===== src/rtl/camera_emu_pkg.sv =====
// rtl/camera_emu_pkg.sv - shared types and Bayer site codes for the camera stream emulator
package camera_emu_pkg;

    typedef enum logic [2:0] {
        IDLE,
        LEAD,
        ACTIVE,
        HBLANK,
        TRAIL,
        VBLANK
    } state_e;

    typedef enum logic [1:0] {
        PAT_HRAMP,
        PAT_VRAMP,
        PAT_BARS,
        PAT_FCOUNT
    } pattern_e;

    // Bayer site index is {y[0], x[0]}
    localparam logic [1:0] SITE_G_EVEN = 2'b00;
    localparam logic [1:0] SITE_R      = 2'b01;
    localparam logic [1:0] SITE_B      = 2'b10;
    localparam logic [1:0] SITE_G_ODD  = 2'b11;

endpackage


===== src/rtl/camera_emu_pattern.sv =====
// rtl/camera_emu_pattern.sv - combinational test-pattern generator for one Bayer pixel
module camera_emu_pattern
    import camera_emu_pkg::*;
(
    input  logic [1:0] mode_i,
    input  logic [9:0] x_i,
    input  logic [9:0] y_i,
    input  logic [7:0] frame_i,
    output logic [9:0] data_o
);

    logic [2:0] bar;
    logic       chan_on;

    assign bar = x_i[9:7];

    // Bar index bits are {R, G, B}; the Bayer site picks which one is visible
    always_comb begin
        chan_on = 1'b0;
        case ({y_i[0], x_i[0]})
            SITE_R:      chan_on = bar[2];
            SITE_B:      chan_on = bar[0];
            SITE_G_EVEN: chan_on = bar[1];
            SITE_G_ODD:  chan_on = bar[1];
        endcase
    end

    always_comb begin
        data_o = '0;
        case (mode_i)
            PAT_HRAMP:  data_o = x_i;
            PAT_VRAMP:  data_o = y_i;
            PAT_BARS:   data_o = {10{chan_on}};
            PAT_FCOUNT: data_o = {frame_i, 2'b00};
        endcase
    end

endmodule


===== src/rtl/camera_stream_emulator.sv =====
// rtl/camera_stream_emulator.sv - synthetic Bayer camera: frame timing FSM, PIXCLK divider, registered pixel bus
module camera_stream_emulator
    import camera_emu_pkg::*;
#(
    parameter int H_ACTIVE = 1280,
    parameter int H_BLANK  = 64,
    parameter int V_ACTIVE = 960,
    parameter int V_BLANK  = 16,
    parameter int FV_LEAD  = 4,
    parameter int FV_TRAIL = 4
) (
    input  logic        Clock,
    input  logic        Resetn,
    input  logic        Enable,
    input  logic        Start,
    input  logic        Stop,
    input  logic [1:0]  Pattern_sel,
    output logic        oPIXCLK,
    output logic [9:0]  oData,
    output logic        oFVAL,
    output logic        oLVAL,
    output logic [31:0] oFrame_Count,
    output logic        oBusy
);

    localparam int LINE_STEPS   = H_ACTIVE + H_BLANK;
    localparam int VBLANK_STEPS = V_BLANK * LINE_STEPS;
    localparam int CW           = 24;

    state_e        state_q, state_d;
    logic [CW-1:0] cnt_q, cnt_d;
    logic [10:0]   line_q, line_d;
    logic [1:0]    mode_q, mode_d;
    logic [7:0]    fcl_q, fcl_d;
    logic          run_q, run_d;
    logic          pclk_q;
    logic          fval_q, lval_q, busy_q;
    logic [9:0]    data_q, pat_data;
    logic [31:0]   frame_count_q;

    assign run_d = Stop ? 1'b0 : (Start | run_q);

    // pclk_q high means this Clock edge is a pixel step (PIXCLK falls)
    always_comb begin
        state_d = state_q;
        cnt_d   = cnt_q;
        line_d  = line_q;
        mode_d  = mode_q;
        fcl_d   = fcl_q;
        if (pclk_q) begin
            cnt_d = cnt_q + 1'b1;
            case (state_q)
                IDLE: begin
                    cnt_d = '0;
                    if (run_q) state_d = LEAD;
                end
                LEAD: if (cnt_q == CW'(FV_LEAD - 1)) begin
                    state_d = ACTIVE;
                    cnt_d   = '0;
                    line_d  = '0;
                end
                ACTIVE: if (cnt_q == CW'(H_ACTIVE - 1)) begin
                    state_d = (line_q == 11'(V_ACTIVE - 1)) ? TRAIL : HBLANK;
                    cnt_d   = '0;
                end
                HBLANK: if (cnt_q == CW'(H_BLANK - 1)) begin
                    state_d = ACTIVE;
                    cnt_d   = '0;
                    line_d  = line_q + 1'b1;
                end
                TRAIL: if (cnt_q == CW'(FV_TRAIL - 1)) begin
                    state_d = VBLANK;
                    cnt_d   = '0;
                end
                VBLANK: if (cnt_q == CW'(VBLANK_STEPS - 1)) begin
                    state_d = run_q ? LEAD : IDLE;
                    cnt_d   = '0;
                end
                default: begin
                    state_d = IDLE;
                    cnt_d   = '0;
                end
            endcase
            if (state_d == LEAD && state_q != LEAD) begin
                mode_d = Pattern_sel;
                fcl_d  = frame_count_q[7:0];
            end
        end
    end

    camera_emu_pattern u_pattern (
        .mode_i  (mode_d),
        .x_i     (cnt_d[9:0]),
        .y_i     (line_d[9:0]),
        .frame_i (fcl_d),
        .data_o  (pat_data)
    );

    always_ff @(posedge Clock or negedge Resetn) begin
        if (!Resetn) begin
            state_q       <= IDLE;
            cnt_q         <= '0;
            line_q        <= '0;
            mode_q        <= '0;
            fcl_q         <= '0;
            run_q         <= 1'b0;
            pclk_q        <= 1'b0;
            fval_q        <= 1'b0;
            lval_q        <= 1'b0;
            data_q        <= '0;
            busy_q        <= 1'b0;
            frame_count_q <= '0;
        end else if (!Enable) begin
            // Abort: partial frame is dropped, frame count is kept
            state_q <= IDLE;
            cnt_q   <= '0;
            line_q  <= '0;
            run_q   <= 1'b0;
            pclk_q  <= 1'b0;
            fval_q  <= 1'b0;
            lval_q  <= 1'b0;
            data_q  <= '0;
            busy_q  <= 1'b0;
        end else begin
            state_q <= state_d;
            cnt_q   <= cnt_d;
            line_q  <= line_d;
            mode_q  <= mode_d;
            fcl_q   <= fcl_d;
            run_q   <= run_d;
            pclk_q  <= ~pclk_q;
            busy_q  <= run_d | (state_d != IDLE);
            if (pclk_q) begin
                fval_q <= (state_d != IDLE) && (state_d != VBLANK);
                lval_q <= (state_d == ACTIVE);
                data_q <= (state_d == ACTIVE) ? pat_data : '0;
                if (state_q == TRAIL && state_d == VBLANK)
                    frame_count_q <= frame_count_q + 32'd1;
            end
        end
    end

    assign oPIXCLK      = pclk_q;
    assign oData        = data_q;
    assign oFVAL        = fval_q;
    assign oLVAL        = lval_q;
    assign oFrame_Count = frame_count_q;
    assign oBusy        = busy_q;

endmodule


===== config.mk =====
export PLATFORM = ihp-sg13g2
export DESIGN_NAME = camera_stream_emulator
export DESIGN_NICKNAME = d
export VERILOG_FILES = /design/src/rtl/camera_emu_pkg.sv /design/src/rtl/camera_emu_pattern.sv /design/src/rtl/camera_stream_emulator.sv
export SDC_FILE = /design/constraint.sdc
export NUM_CORES = 1
export LEC_CHECK = 0
export ABC_AREA = 1
export BUFFER_PORTS_ARGS = -buffer_cell sg13g2_buf_4
export CAP_MARGIN = 20
export CORE_UTILIZATION = 46
export CTS_BUF_LIST = sg13g2_buf_8
export DETAILED_ROUTE_END_ITERATION = 10
export HOLD_SLACK_MARGIN = 0.15
export PLACE_DENSITY = 0.62
export SYNTH_ARGS = -nofsm -noshare
export SYNTH_HDL_FRONTEND = slang
export SYNTH_HIERARCHICAL = 1
export SYNTH_SLANG_ARGS = --single-unit

===== constraint.sdc =====
create_clock -name Clock -period 3.4 [get_ports Clock]
set_input_delay 0 -clock Clock [delete_from_list [all_inputs] [get_ports Clock]]
set_output_delay 0 -clock Clock [all_outputs]
set_load 0.03 [all_outputs]

# ---- Yosys cells after proc, flatten, opt, wreduce, memory -nomap -nowiden
# Cells that the tools add are included.
dict set report totals {
  ff_bits 95
  latch_bits 0
  ram_bits 0
  romBits 0
  in_bits 7
  out_inout_bits 46
  elab_cells 97
  n_memories 0
}
dict set report classes {
  add_sub_neg 3
  multipliers 0
  div_mod_pow 0
  n_lt_le_gt_ge 0
  eq_ne 25
  shifts 0
  n_mux 41
  bitwise_logic 3
  n_reduce_logical 11
}
# cell n
set ops {}
lappend ops {{two-way mux 24 bit} 6}
lappend ops {{one-hot mux 24 bit (4 select lines)} 1}
lappend ops {{two-way mux 11 bit} 4}
lappend ops {{one-hot mux 10 bit (4 select lines)} 1}
lappend ops {{adder 32 x 1 -> 32 bit, second input constant} 1}
lappend ops {{two-way mux 10 bit} 3}
lappend ops {{two-way mux 3 bit} 10}
lappend ops {{adder 24 x 1 -> 24 bit, second input constant} 1}
lappend ops {{== test 24 x 11 -> 1 bit, second input constant} 1}
lappend ops {{== test 24 x 15 -> 1 bit, second input constant} 1}
lappend ops {{== test 24 x 2 -> 1 bit, second input constant} 1}
lappend ops {{== test 24 x 6 -> 1 bit, second input constant} 1}
lappend ops {{one-hot mux 11 bit (2 select lines)} 1}
lappend ops {{one-hot mux 3 bit (6 select lines)} 1}
lappend ops {{two-way mux 8 bit} 2}
lappend ops {{adder 11 x 1 -> 11 bit, second input constant} 1}
lappend ops {{== test 11 x 10 -> 1 bit, second input constant} 1}
lappend ops {{== test 3 x 2 -> 1 bit, second input constant} 3}
lappend ops {{== test 3 bit, second input constant} 3}
lappend ops {{two-way mux 1 bit} 9}
lappend ops {{!= test 3 bit, second input constant} 3}
lappend ops {{== test 2 bit, second input constant} 4}
lappend ops {{== test 3 x 1 -> 1 bit, second input constant} 2}
lappend ops {{!= test 3 x 1 -> 1 bit, second input constant} 2}
lappend ops {{other kinds (13)} 20}

# ---- Longest topological paths before layout
# Gate-level depths: netlist of the first run.
dict set report logic_depth {
  ltp_word 14
  depth_mapped 24
  ltp_nobuf 24
}

# ---- Cells and area by module
# The synthesis of the first run kept the hierarchy.
# module instances cells_each area_per_inst_um2 seq_area_each_um2
set by_module_without_submodules {}
lappend by_module_without_submodules {camera_stream_emulator 1 628 9168.1 4653.9}
lappend by_module_without_submodules {camera_emu_pattern 1 60 489.8 0.0}

# ---- Worst setup path before layout of the first run
# No wires, ideal clock.
dict set report synth_timing {
  kind {register -> register}
  start {register cnt_q[0]}
  end {register data_q[7], in the netlist oData[7]}
  setup_ns 0.130
  arrival_ns 2.016
  required_ns 3.270
  path_slack_ns 1.254
  path_stages_with_launch 21
  n_path_buf 2
  synth_period_minus_slack_ns 2.146
  path_cell_list {dfrbpq_1 nand3_1 nor2_2 nand3_1 nor2_1 nor2b_1 nor2b_1 inv_1 nor3_1 nand3_1 buf_1 buf_1 a21oi_1 inv_4 nor2_2 nand2_1 nand2_1 a21oi_1 nand2_1 inv_1 o21ai_1}
}
dict set report synth_between {
  elab_chain_cells 13
  word_cells_on_any_way 44
  cone_classes {add/sub (1); eq/ne (12); mux (27); reduce/logical (4)}
}
# element line_no
set synth_rtl {}
lappend synth_rtl {{start: declaration} camera_stream_emulator.sv:31} ;# logic [CW-1:0] cnt_q, cnt_d;
lappend synth_rtl {{start signal: assignment} camera_stream_emulator.sv:126} ;# cnt_q <= cnt_d;
lappend synth_rtl {{== test 24 x 15 -> 1 bit (tied with other cells)} camera_stream_emulator.sv:75} ;# VBLANK: if (cnt_q == CW'(VBLANK_STEPS - 1)) begin
lappend synth_rtl {{two-way mux 3 bit (on tied branches)} --}
lappend synth_rtl {{one-hot mux 3 bit (6 select lines) *} camera_stream_emulator.sv:52} ;# case (state_q)
lappend synth_rtl {{two-way mux 3 bit *} camera_stream_emulator.sv:50} ;# if (pclk_q) begin
lappend synth_rtl {{== test 3 x 1 -> 1 bit *} camera_stream_emulator.sv:84} ;# if (state_d == LEAD && state_q != LEAD) begin
lappend synth_rtl {{logical AND 1 bit *} camera_stream_emulator.sv:84}
lappend synth_rtl {{two-way mux 2 bit *} camera_stream_emulator.sv:84}
lappend synth_rtl {{two-way mux 2 bit *} camera_stream_emulator.sv:50}
lappend synth_rtl {{via mode_d[0]} camera_stream_emulator.sv:33} ;# logic [1:0] mode_q, mode_d;
lappend synth_rtl {{== test 2 bit (tied with other cells)} camera_emu_pattern.sv:30} ;# case (mode_i)
lappend synth_rtl {{one-hot mux 10 bit (4 select lines) *} camera_emu_pattern.sv:30}
lappend synth_rtl {{via pat_data[7]} camera_stream_emulator.sv:38} ;# logic [9:0] data_q, pat_data;
lappend synth_rtl {{two-way mux 10 bit *} camera_stream_emulator.sv:136} ;# data_q <= (state_d == ACTIVE) ? pat_data : '0;
lappend synth_rtl {{two-way mux 10 bit *} camera_stream_emulator.sv:133} ;# if (pclk_q) begin
lappend synth_rtl {{two-way mux 10 bit *} camera_stream_emulator.sv:113} ;# end else if (!Enable) begin
lappend synth_rtl {{end signal: assignment} camera_stream_emulator.sv:136}
lappend synth_rtl {{end: declaration} camera_stream_emulator.sv:38}
# Mark *: on every way through the listed nets, which the timed path passes. The rest lies on a longest branch. The select of a mux whose other input is x is not followed.
# A chain may end at the register's enable or synchronous reset.

# ---- Worst setup path in the final report of the first run
dict set report layout_timing {
  start {register cnt_q[0]}
  end {register data_q[9], in the netlist oData[9]}
}
dict set report layout_between {
  word_cells_on_any_way 44
  cone_classes {add/sub (1); eq/ne (12); mux (27); reduce/logical (4)}
}
# element line_no
set layout_lines {}
lappend layout_lines {{== test 24 x 6 -> 1 bit or == test 24 x 2 -> 1 bit (tied branches)} {camera_stream_emulator.sv:66, camera_stream_emulator.sv:57}}
lappend layout_lines {{two-way mux 11 bit (on tied branches)} {camera_stream_emulator.sv:66, camera_stream_emulator.sv:57}}
lappend layout_lines {{one-hot mux 11 bit (2 select lines) *} camera_stream_emulator.sv:52}
lappend layout_lines {{two-way mux 11 bit *} camera_stream_emulator.sv:50}
lappend layout_lines {{via line_d[9]} camera_stream_emulator.sv:32} ;# logic [10:0] line_q, line_d;
lappend layout_lines {{one-hot mux 10 bit (4 select lines) *} camera_emu_pattern.sv:30}
lappend layout_lines {{via pat_data[9]} camera_stream_emulator.sv:38}
lappend layout_lines {{two-way mux 10 bit *} camera_stream_emulator.sv:136}
lappend layout_lines {{two-way mux 10 bit *} camera_stream_emulator.sv:133}
lappend layout_lines {{two-way mux 10 bit *} camera_stream_emulator.sv:113}
# Marked as above.

==> metrics, run 1 <==
Arrival @ worst endpoint 2.62 ns; Max-Slew Margin vs Limit 83.78%; port bufs 52; Worst Setup End Kind register; WP data required 3.51 ns; Final Hold Vio Count 0; Syn Std Cell Area 9658 um2; DIE WIDTH 179.9 um; GRT Overall Usage 8.047%; Worst setup SP type register; CTS tree done; Cell variety after synth 30; deepest clock path buffer count 2; outcome complete, but fails checks; syn_nets 695; GP Congestion 0.5110; HP Class reg2reg; via count 4,680; Crit. Startpoint cnt_q[0]; Final min period 2.511 ns; Initial DRC Count 268; later-pin clock latency in the skew report 0.23 ns; Final WS setup 0.8889 ns; drt pass-1 iters 4; syn avg cell area 14.04 um2; Placeable Area 20,210 um2; hold_sp line_q[10]; max-fanout violation count 1; CP Max Fanout 5; final wirelength 18,490 um; fmax 398.2 MHz; Worst Tran Pin Value 0.4067 ns; PostCTS Resize Cnt 0; violated checks fanout limit; Worst-path clk slew 0.03 ns; Congestion Overflow GR 0; share of cells above drive strength 1 12.36%; Initial Util 47.80%; Peak VDD IR 2959 uV; n_diodes 0; reg2reg start cnt_q[0]; first-pass GRT wire length 29,790 um; sequential share of the synthesized area 48.19%; max-cap viol count 0; max-slew violations 0; CP Class reg2reg; Cell Pwr Density 215.3 nW/um2; Tapcells 0; # clock sinks 95; vias in the first global route 4,774; area leader, netlist dfrbpq_1; H-Tree Depth 4; final setup fails 0; Setup WS pre-CTS 0.9464 ns; pin count of the biggest net entering global routing 17; WL/cell 23.56 um; clk root buf buf_8; Net count, final 793; IO Pins 53; synthesis-stage register bit count 95; Gate Count Post-Synth 688; setup_tns 0 ns; Tcrit/Tclk final 73.86%; Worst R2R Setup Slack 0.89 ns; vias per inst 5.962; clock skew 0.007260 ns; Die Y 179.9 um; Ys Warns 4; DRT Metal2 WL 9471 um; CTS buffer count 17; Synth top area share 48.19%; Rows 37; top cells by area, synth dfrbpq_1, nand2_1, nor2_1, inv_1, o21ai_1; Metal3 wire len 8559 um; Metal4 wire length 460 um; top layer used by detailed routing Metal4; detailed placement HPWL 14,790 um; RSZ-0062 raised after global routing false; synth-to-layout area growth 14.52%; DR DRC count 0; die area 32,360 um2; antenna viol nets, final 0; ys flop type dfrbpq_1; initial antenna violation count 0; Pleak 622.2 nW
## report_power, final
group          total [W]  internal [W]  switching, W
Clock           0.000647      0.000365      0.000281
Sequential       0.00156       0.00155     0.0000130
Combinational   0.000176     0.0000621      0.000114
## routing by layer
layer / vias to the layer above / track usage [%]
Metal5: - / 0
Metal4: 0 / 0.02796
Metal3: 94 / 13.21
Metal2: 2125 / 19.59
Metal1: 2461 / -
## registers in the layout, indices dropped and copies added, names as in the netlist
name and count:
oFrame_Count 32, cnt_q 24, line_q 11, oData 10, fcl_q 8, state_q 3
mode_q 2, oBusy 1, oFVAL 1, oLVAL 1, oPIXCLK 1, run_q 1
## synthesized netlist by cell type, types with 3 or more instances
library cell,count
inv_2,4
o21ai_1,44
a22oi_1,4
a21oi_1,42
nor3_2,3
xor2_1,8
nand2_1,147
nand2b_1,5
xnor2_1,20
nor3_1,30
and2_1,8
nor2b_1,12
nor2_1,74
nand3b_1,3
dfrbpq_1,95
nand4_1,13
buf_1,13
nor2_2,13
inv_1,92
mux2_1,12
nand2_2,4
nand3_1,31
## cells by family after synthesis
| group | synth area share (%) |
|---|---|
| buf+inv | 6.820 |
| compound gates | 8.941 |
| xor+xnor | 4.208 |
| simple gates | 29.59 |
| mux | 2.254 |
| flops | 48.19 |
## through the flow
step,std cells,hold WS [ns],area (um2),utilization (%),total power [W]
global placement,761,0.1462,10560,52.24,0.001743
finish,785,0.2944,11060,54.74,0.002382
floorplan,688,0.06459,9658,-,0.001679
detailed placement,761,0.1486,10560,52.24,0.001745
CTS,785,0.2957,11060,54.74,0.002395
global route,785,0.3158,11060,54.74,0.002459
## worst max-delay path, stage by stage, from the launching register on
cell,delay (ns)
dfrbpq_1,0.22
nand3_1,0.23
nor3_1,0.16
nand3_1,0.18
nor2_1,0.10
inv_1,0.06
nor2_2,0.08
nand2_1,0.10
nor2_1,0.09
inv_1,0.06
nor2_1,0.08
inv_1,0.06
nor2_2,0.08
inv_1,0.05
o21ai_1,0.09
nand2_1,0.09
o21ai_1,0.13
nand2_1,0.15
nand2_1,0.07
nand2_1,0.06
a21oi_1,0.07
nand2_1,0.07
inv_1,0.05
o21ai_1,0.06
## path summary, 6_finish.rpt
kind	cells past startpoint	endpoint
max in group asynchronous	5	oData[4]
max	23	oData[9]
min in group asynchronous	2	oBusy
max reg2reg	23	oData[9]
min	2	line_q[10]
min reg2reg	2	line_q[10]
## what timing repair did
action | CTS | global route
hold buffers | 6 | 0
setup buffers | 0 | 0
hold endpoints to repair | 8 | 0
## cells in the final DEF, fill, tap and decap left out, types with 3 or more instances in the layout
| master | n |
|---|---|
| a22oi_1 | 4 |
| inv_1 | 93 |
| a21oi_1 | 42 |
| nand2b_1 | 5 |
| nand4_1 | 13 |
| and2_1 | 8 |
| inv_2 | 4 |
| xor2_1 | 8 |
| nand2_2 | 4 |
| nor3_2 | 3 |
| nor3_1 | 30 |
| buf_4 | 52 |
| nand3b_1 | 3 |
| nand2_1 | 147 |
| nor2_1 | 74 |
| nor2b_1 | 12 |
| dfrbpq_1 | 95 |
| mux2_1 | 12 |
| buf_8 | 17 |
| dlygate4sd3_1 | 6 |
| buf_1 | 36 |
| o21ai_1 | 44 |
| xnor2_1 | 20 |
| nand3_1 | 31 |
| nor2_2 | 13 |
## area by class of cell
type                       count  area (um2)
clock inverter                 1       5.443
multi-input combinational    481        4345
sequential                    95        4654
timing repair buffer          94        1114
clock buffer                  17       401.0
fill                        1155        9146
inverter                      97       540.7
Note: power is estimated with default switching activity, not from simulation.
==> run 2: changes to the inputs <==
--- a/config.mk
+++ b/config.mk
@@ -12,7 +12,7 @@
 export CTS_BUF_LIST = sg13g2_buf_8
 export DETAILED_ROUTE_END_ITERATION = 10
 export HOLD_SLACK_MARGIN = 0.15
-export PLACE_DENSITY = 0.62
+export PLACE_DENSITY = 0.64
 export SYNTH_ARGS = -nofsm -noshare
 export SYNTH_HDL_FRONTEND = slang
 export SYNTH_HIERARCHICAL = 1
==> constraint.sdc (replaced) <==
create_clock -name Clock -period 2.21 [get_ports Clock]
set_input_delay 0 -clock Clock [delete_from_list [all_inputs] [get_ports Clock]]
set_output_delay 0 -clock Clock [all_outputs]
set_load 0.03 [all_outputs]
==> run 2 against run 1 <==
Against the previous run: the run still ends with fanout limit unresolved; critical path depth is 3 lower; clock-buffer cell count did not move; fmax rose by 15%; first-iteration DRC count is 1.9% higher; cell count increased by 7.4%; via count grew 4.3%.
==> metrics, run 2 (synthesis results as in run 1) <==
outcome complete, but fails checks; violated checks fanout limit; Tapcells 0 (unchanged); initial antenna violation count 0 (unchanged); CP Class reg2reg; later-pin clock latency in the skew report 0.24 ns (about the same); Die Y 179.9 um (unchanged); Switch Pwr 0.0006389 W (+57%); fraction of power consumed by sequential logic 64.7% (-0.8 points); Worst Setup End Kind register; first-pass GRT wire length 29,730 um (-0.22%); Cell Pwr Density 315.6 nW/um2 (+47%); worst path cell trace nand3_1, buf_1, nor2_2, nand3_1, nor2_2, nor2b_1, nor2b_1, inv_1, nor3_2, nand3_1, buf_8, a21oi_2, inv_4, nor2_2, buf_2, buf_1, a22oi_1, nand2_1, inv_1, o21ai_1; CTS tree done; P_int 0.003068 W (+55%); RSZ-0062 raised after global routing true; Congestion Overflow GR 0 (unchanged); FILL cells 1,139 (-1.4%); GP Congestion 0.5390 (+5.5%); commonest non-fill, non-tap cell in the layout nand2_1; via count 4,879 (+4.3%); Worst Tran Pin Value 0.3161 ns (-0.09065 ns); CP delay by family, top simple AND/OR/NAND/NOR gates; die area 32,360 um2 (unchanged); Worst-path clk slew 0.03 ns (about the same); slowest stage delay, CP 0.20 ns (-0.03 ns); Pleak 586.8 nW (-5.7%); worst path bufs/invs 7 (+2); antenna viol nets, final 0 (unchanged); max-slew violations 0 (unchanged); Net Sw Frac 17.23% (+0.10 points); pin count of the biggest net entering global routing 17 (unchanged); H-Tree Depth 4 (unchanged); clock skew 0.01125 ns (+0.003991 ns); Placeable Area 20,210 um2 (unchanged); GRT Overall Usage 7.939% (-0.11 points); final setup fails 0 (unchanged); DR DRC count 0 (unchanged); IO Pins 53 (unchanged); max-fanout violation count 1 (unchanged); detailed placement HPWL 14,630 um (-1.1%); drt pass-1 iters 4 (unchanged); combinational share of power 8.7% (+1.3 points); Arrival @ worst endpoint 2.28 ns (-0.34 ns); Clk network pwr share 26.6% (-0.6 points); max-cap viol count 0 (unchanged); Final Hold Vio Count 0 (unchanged); # clock sinks 95 (unchanged); n_diodes 0 (unchanged); Initial Util 47.80% (unchanged); Initial DRC Count 273 (+1.9%); fmax 459.5 MHz (+15%); final core utilization 58.12% (+3.4 points); port bufs 52 (unchanged); Rows 37 (unchanged); Top Usage Layer GRT Metal2; CP max-delay cell dfrbpq_2; WL/cell 22.45 um (-4.7%); most frequent cells in the layout nand2_1, dfrbpq_1, inv_1; share of cells above drive strength 1 19.45% (+7.1 points); Max-Slew Margin vs Limit 87.39% (+3.6 points); Worst setup SP type register; reg2reg start cnt_q[2]; hold_sp oFrame_Count[22]; Metal3 Use GR 13.16% (-0.055 points); deepest clock path buffer count 2 (unchanged); vias per inst 5.788 (-2.9%); DIE WIDTH 179.9 um (unchanged); CP Max Fanout 7 (+2); Crit. Startpoint cnt_q[2]; CTS buffer count 17 (unchanged); Tcrit/Tclk final 98.48% (+25 points); final wirelength 18,930 um (+2.4%); Metal4 global-route usage 0.08388% (+0.056 points); Final min period 2.176 ns (-0.3347 ns); vias in the first global route 4,990 (+4.5%); global-route track usage on Metal2 19.11% (-0.48 points); HP Class reg2reg; WP data required 2.31 ns (-1.20 ns); clk root buf buf_8; Net count, final 851 (+7.3%); fin cells 843 (+7.4%); synth-to-layout area growth 21.60%; placed cells 791 (+3.9%); max FFs per register 32 (unchanged); Peak VDD IR 6969 uV (+140%)
[run 2: metal layers]
metal | wire length [um] | vias to the layer above | share of wire [%]
Metal2 | 9770 | 2183 | 52
Metal1 | - | 2587 | -
Metal5 | 0 | - | 0
Metal3 | 8502 | 109 | 45
Metal4 | 652 | 0 | 3.4
[run 2: final cells by class]
class	count	area, um2	share of cell area [%]
inverter	97	551.6	4.696
clock buffer	17	401.0	3.414
multi-input combinational	481	4525	38.53
sequential	95	4665	39.72
clock inverter	1	5.443	0.04635
timing repair buffer	152	1597	13.59
[run 2: timing repair]
action,CTS,global route
gates resized for setup,2,56
setup endpoints to repair,5,32
endpoints found under the hold margin,22,0
pin swaps,2,43
hold buffers,6,0
setup buffers,2,26
gates cloned,0,0
[run 2: through the flow]
stage                     setup WS [ns]  area, um2  TNS [ns]  total power (W)  hold slack [ns]
after floorplan                 0.06411       9658         0         0.002583          0.06459
after CTS                       0.01220      11340         0         0.003694           0.2993
after global routing           -0.07743      11740   -0.6860         0.003819           0.3138
after global placement          0.01354      10800         0         0.002693           0.1413
after detailed placement       -0.05241      10800  -0.05328         0.002699           0.1421
final                           0.03352      11740         0         0.003707           0.2958
[run 2: worst reg2reg max path: cells and delay by family (launching register included)]
kind / cells / stage delay, ns
DFF: 1 / 0.20
and+or+nand+nor: 10 / 0.97
buffers and inverters: 7 / 0.60
AOI/OAI and AO/OA: 3 / 0.27
[run 2: worst paths after layout]
path / to / slack (ns) / depth (start not counted)
min reg2reg: oFrame_Count[22] / 0.30 / 1
max: oData[0] / 0.03 / 20
max reg2reg: oData[0] / 0.03 / 20
max in group asynchronous: line_q[3] / 1.22 / 5
min in group asynchronous: oFrame_Count[20] / 0.35 / 2
min: oFrame_Count[22] / 0.30 / 1
[run 2: power by group through the flow]
stage / combinational, W / clock [W] / sequential, W
global route: 0.000355 / 0.00106 / 0.00240
floorplan: 0.000157 / 0 / 0.00243
CTS: 0.000287 / 0.00101 / 0.00240
global placement: 0.000274 / 0 / 0.00242
finish: 0.000322 / 0.000987 / 0.00240
detailed placement: 0.000278 / 0 / 0.00242
==> run 3: changes to the inputs <==
--- a/config.mk
+++ b/config.mk
@@ -9,10 +9,9 @@
 export BUFFER_PORTS_ARGS = -buffer_cell sg13g2_buf_4
 export CAP_MARGIN = 20
 export CORE_UTILIZATION = 46
-export CTS_BUF_LIST = sg13g2_buf_8
 export DETAILED_ROUTE_END_ITERATION = 10
 export HOLD_SLACK_MARGIN = 0.15
-export PLACE_DENSITY = 0.64
+export PLACE_DENSITY = 0.62
 export SYNTH_ARGS = -nofsm -noshare
 export SYNTH_HDL_FRONTEND = slang
 export SYNTH_HIERARCHICAL = 1
==> constraint.sdc (replaced) <==
create_clock -name Clock -period 2.3 [get_ports Clock]
set_input_delay 0 -clock Clock [delete_from_list [all_inputs] [get_ports Clock]]
set_output_delay 0 -clock Clock [all_outputs]
set_load 0.03 [all_outputs]
==> run 3 against run 2 <==
Against the previous run: the flow still finishes with violations (fanout limit); clock-buffer cell count stayed put; largest cell class unchanged; non-clock buffer count is 21 lower; clock power is 56% higher; register-to-register slack better by 0.08 ns; utilization is 0.74 points higher; first-iteration DRC count is 14% lower; power is 12% higher.
==> metrics, run 3 (synthesis results as in run 1) <==
reg2reg end oData[8]; IO Pins 53 (unchanged); initial antenna violation count 0 (unchanged); Placeable Area 20,210 um2 (unchanged); Congestion Overflow GR 0 (unchanged); placed cells 769 (-2.8%); DR DRC count 0 (unchanged); GRT Overall Usage 8.109% (+0.17 points); worst path cell trace nand3_1, nor2_2, nand3_1, nor2_1, nor2b_1, nor2b_1, inv_1, nor3_2, nand3_1, buf_4, buf_4, nor2_1, a21oi_2, nor2_2, buf_2, nand2_2, nand2_2, a21oi_1, nand2_1, inv_2, o21ai_1; combinational share of power 7.3% (-1.4 points); Metal4 global-route usage 0% (-0.084 points); max FFs per register 32 (unchanged); Top Usage Layer GRT Metal2; vias per inst 5.877 (+1.5%); # clock sinks 95 (unchanged); Net count, final 830 (-2.5%); FILL cells 1,102 (-3.2%); DRT Metal2 WL 9909 um (+1.4%); Tcrit/Tclk final 94.89% (-3.6 points); setup_tns 0 ns (unchanged); Arrival @ worst endpoint 2.33 ns (+0.05 ns); Worst Setup End Kind register; fraction of power consumed by sequential logic 55.6% (-9.1 points); RSZ-0062 raised after global routing true; Crit path depth 21 (+5.0%); later-pin clock latency in the skew report 0.30 ns (+0.06 ns); deepest clock path buffer count 2 (unchanged); antenna viol nets, final 0 (unchanged); worst path bufs/invs 5 (-2); Initial Util 47.80% (unchanged); clk root buf buf_8; global-route track usage on Metal2 19.60% (+0.49 points); CTS buffer count 17 (unchanged); Die Y 179.9 um (unchanged); Clk network pwr share 37.1% (+10 points); Hold EP run_q; Cell Pwr Density 349.3 nW/um2 (+11%); hold_sp Start; Tapcells 0 (unchanged); first-pass GRT wire length 30,200 um (+1.6%); final core utilization 58.86% (+0.74 points); drt pass-1 iters 4 (unchanged); fin cells 822 (-2.5%); Peak VDD IR 11,690 uV (+68%); port bufs 52 (unchanged); outcome complete, but fails checks; Worst Tran Pin Value 0.2844 ns (-0.03174 ns); synth-to-layout area growth 23.14%; HP Class in2reg; Metal3 Use GR 13.44% (+0.28 points); Register Area 4665 um2 (unchanged); H-Tree Depth 4 (unchanged); WP data required 2.45 ns (+0.14 ns); Final Hold Vio Count 0 (unchanged); final setup fails 0 (unchanged); GP Congestion 0.5107 (-5.3%); Rows 37 (unchanged); Switch Pwr 0.0007068 W (+11%); Power Total 0.004155 W (+12%); share of cells above drive strength 1 18.13% (-1.3 points); most frequent cells in the layout nand2_1, inv_1, dfrbpq_1; fmax 458.2 MHz (-0.28%); area taken by multi-input logic gates 4487 um2 (-0.84%); WL/cell 22.97 um (+2.3%); Metal4 wire length 524 um (-20%); CP delay by family, top simple AND/OR/NAND/NOR gates; Worst setup SP type register; Final min period 2.183 ns (+0.006031 ns); n_diodes 0 (unchanged); slowest stage delay, CP 0.20 ns (about the same); pin count of the biggest net entering global routing 17 (unchanged); Metal3 wire len 8448 um (-0.64%); clock skew 0.007472 ns (-0.003779 ns); CP Max Fanout 7 (unchanged); max-cap viol count 0 (unchanged); reg2reg start cnt_q[1]; Pleak 590.6 nW (+0.64%); via count 4,831 (-0.98%); Initial DRC Count 236 (-14%); violated checks fanout limit; Worst R2R Setup Slack 0.12 ns (+0.08 ns); worst hold path stage count 4 (+3); P_int 0.003448 W (+12%); DIE WIDTH 179.9 um (unchanged); Worst-path clk slew 0.03 ns (about the same); max-fanout violation count 1 (unchanged); max-slew violations 0 (unchanged); Reg2Reg Depth 21 (+5.0%); CP Class reg2reg; Hold WS 0.2849 ns (-0.01088 ns); detailed placement HPWL 14,500 um (-0.93%); final wirelength 18,880 um (-0.23%); commonest non-fill, non-tap cell in the layout nand2_1; Max-Slew Margin vs Limit 88.66% (+1.3 points); CP max-delay cell dfrbpq_1; vias in the first global route 4,930 (-1.2%); Net Sw Frac 17.01% (-0.22 points); die area 32,360 um2 (unchanged); most frequent CP cell nand3_1; CTS tree done
## run 3: cell types whose count changed in the layout (fill, tap and decap cells not counted), moves of 4 or more
cell / delta
buf_8: -16
nor2_1: +4
buf_1: -19
nor2_2: -4
buf_16: +16
## run 3: metrics by stage
step / worst slack, ns / cell area, um2
CTS: 0.01605 / 11510
global placement: -0.07733 / 10620
floorplan: 0.1541 / 9658
finish: 0.1175 / 11890
detailed placement: -0.1215 / 10620
global route: -0.07797 / 11890
## run 3: layer usage
layer | share of wire (%) | vias to the layer above
Metal1 | - | 2539
Metal2 | 52 | 2191
Metal3 | 45 | 101
Metal4 | 2.8 | 0
Metal5 | 0 | -
## run 3: worst reg2reg max path, stage by stage, from the launching register on
cell and delay [ns]:
dfrbpq_1 0.20, nand3_1 0.17, nor2_2 0.09, nand3_1 0.13, nor2_1 0.11, nor2b_1 0.05
nor2b_1 0.08, inv_1 0.07, nor3_2 0.10, nand3_1 0.11, buf_4 0.12, buf_4 0.08
nor2_1 0.07, a21oi_2 0.08, nor2_2 0.14, buf_2 0.12, nand2_2 0.05, nand2_2 0.04
a21oi_1 0.04, nand2_1 0.06, inv_2 0.03, o21ai_1 0.10
## run 3: how the worst max path moves through the flow
stage / start / endpoint
3_5_place_dp: cnt_q[4] / oData[8]
4_1_cts: cnt_q[22] / oData[9]
6_report: cnt_q[1] / oData[8]
5_1_grt: cnt_q[17] / oData[9]
2_1_floorplan: cnt_q[0] / oData[7]
3_3_place_gp: cnt_q[4] / oData[8]
## run 3: power groups by stage
stage	sequential (W)	clock [W]	combinational (W)
after floorplan	0.00233	0	0.000151
after global placement	0.00233	0	0.000256
after detailed placement	0.00233	0	0.000261
after CTS	0.00231	0.00157	0.000271
after global routing	0.00231	0.00162	0.000333
final	0.00231	0.00154	0.000303
## run 3: layout make-up
type                       count  area share [%]
clock buffer                  17           6.301
inverter                      97           4.592
clock inverter                 1         0.04577
timing repair buffer         131           12.11
multi-input combinational    481           37.73
sequential                    95           39.22
## run 3: repair_timing
action / 4_1_cts / 5_1_grt
resized for setup: 1 / 42
hold buffers: 6 / 0
setup endpoints to repair: 10 / 21
hold endpoints to repair: 38 / 0
pin swaps: 2 / 26
setup buffers: 2 / 27
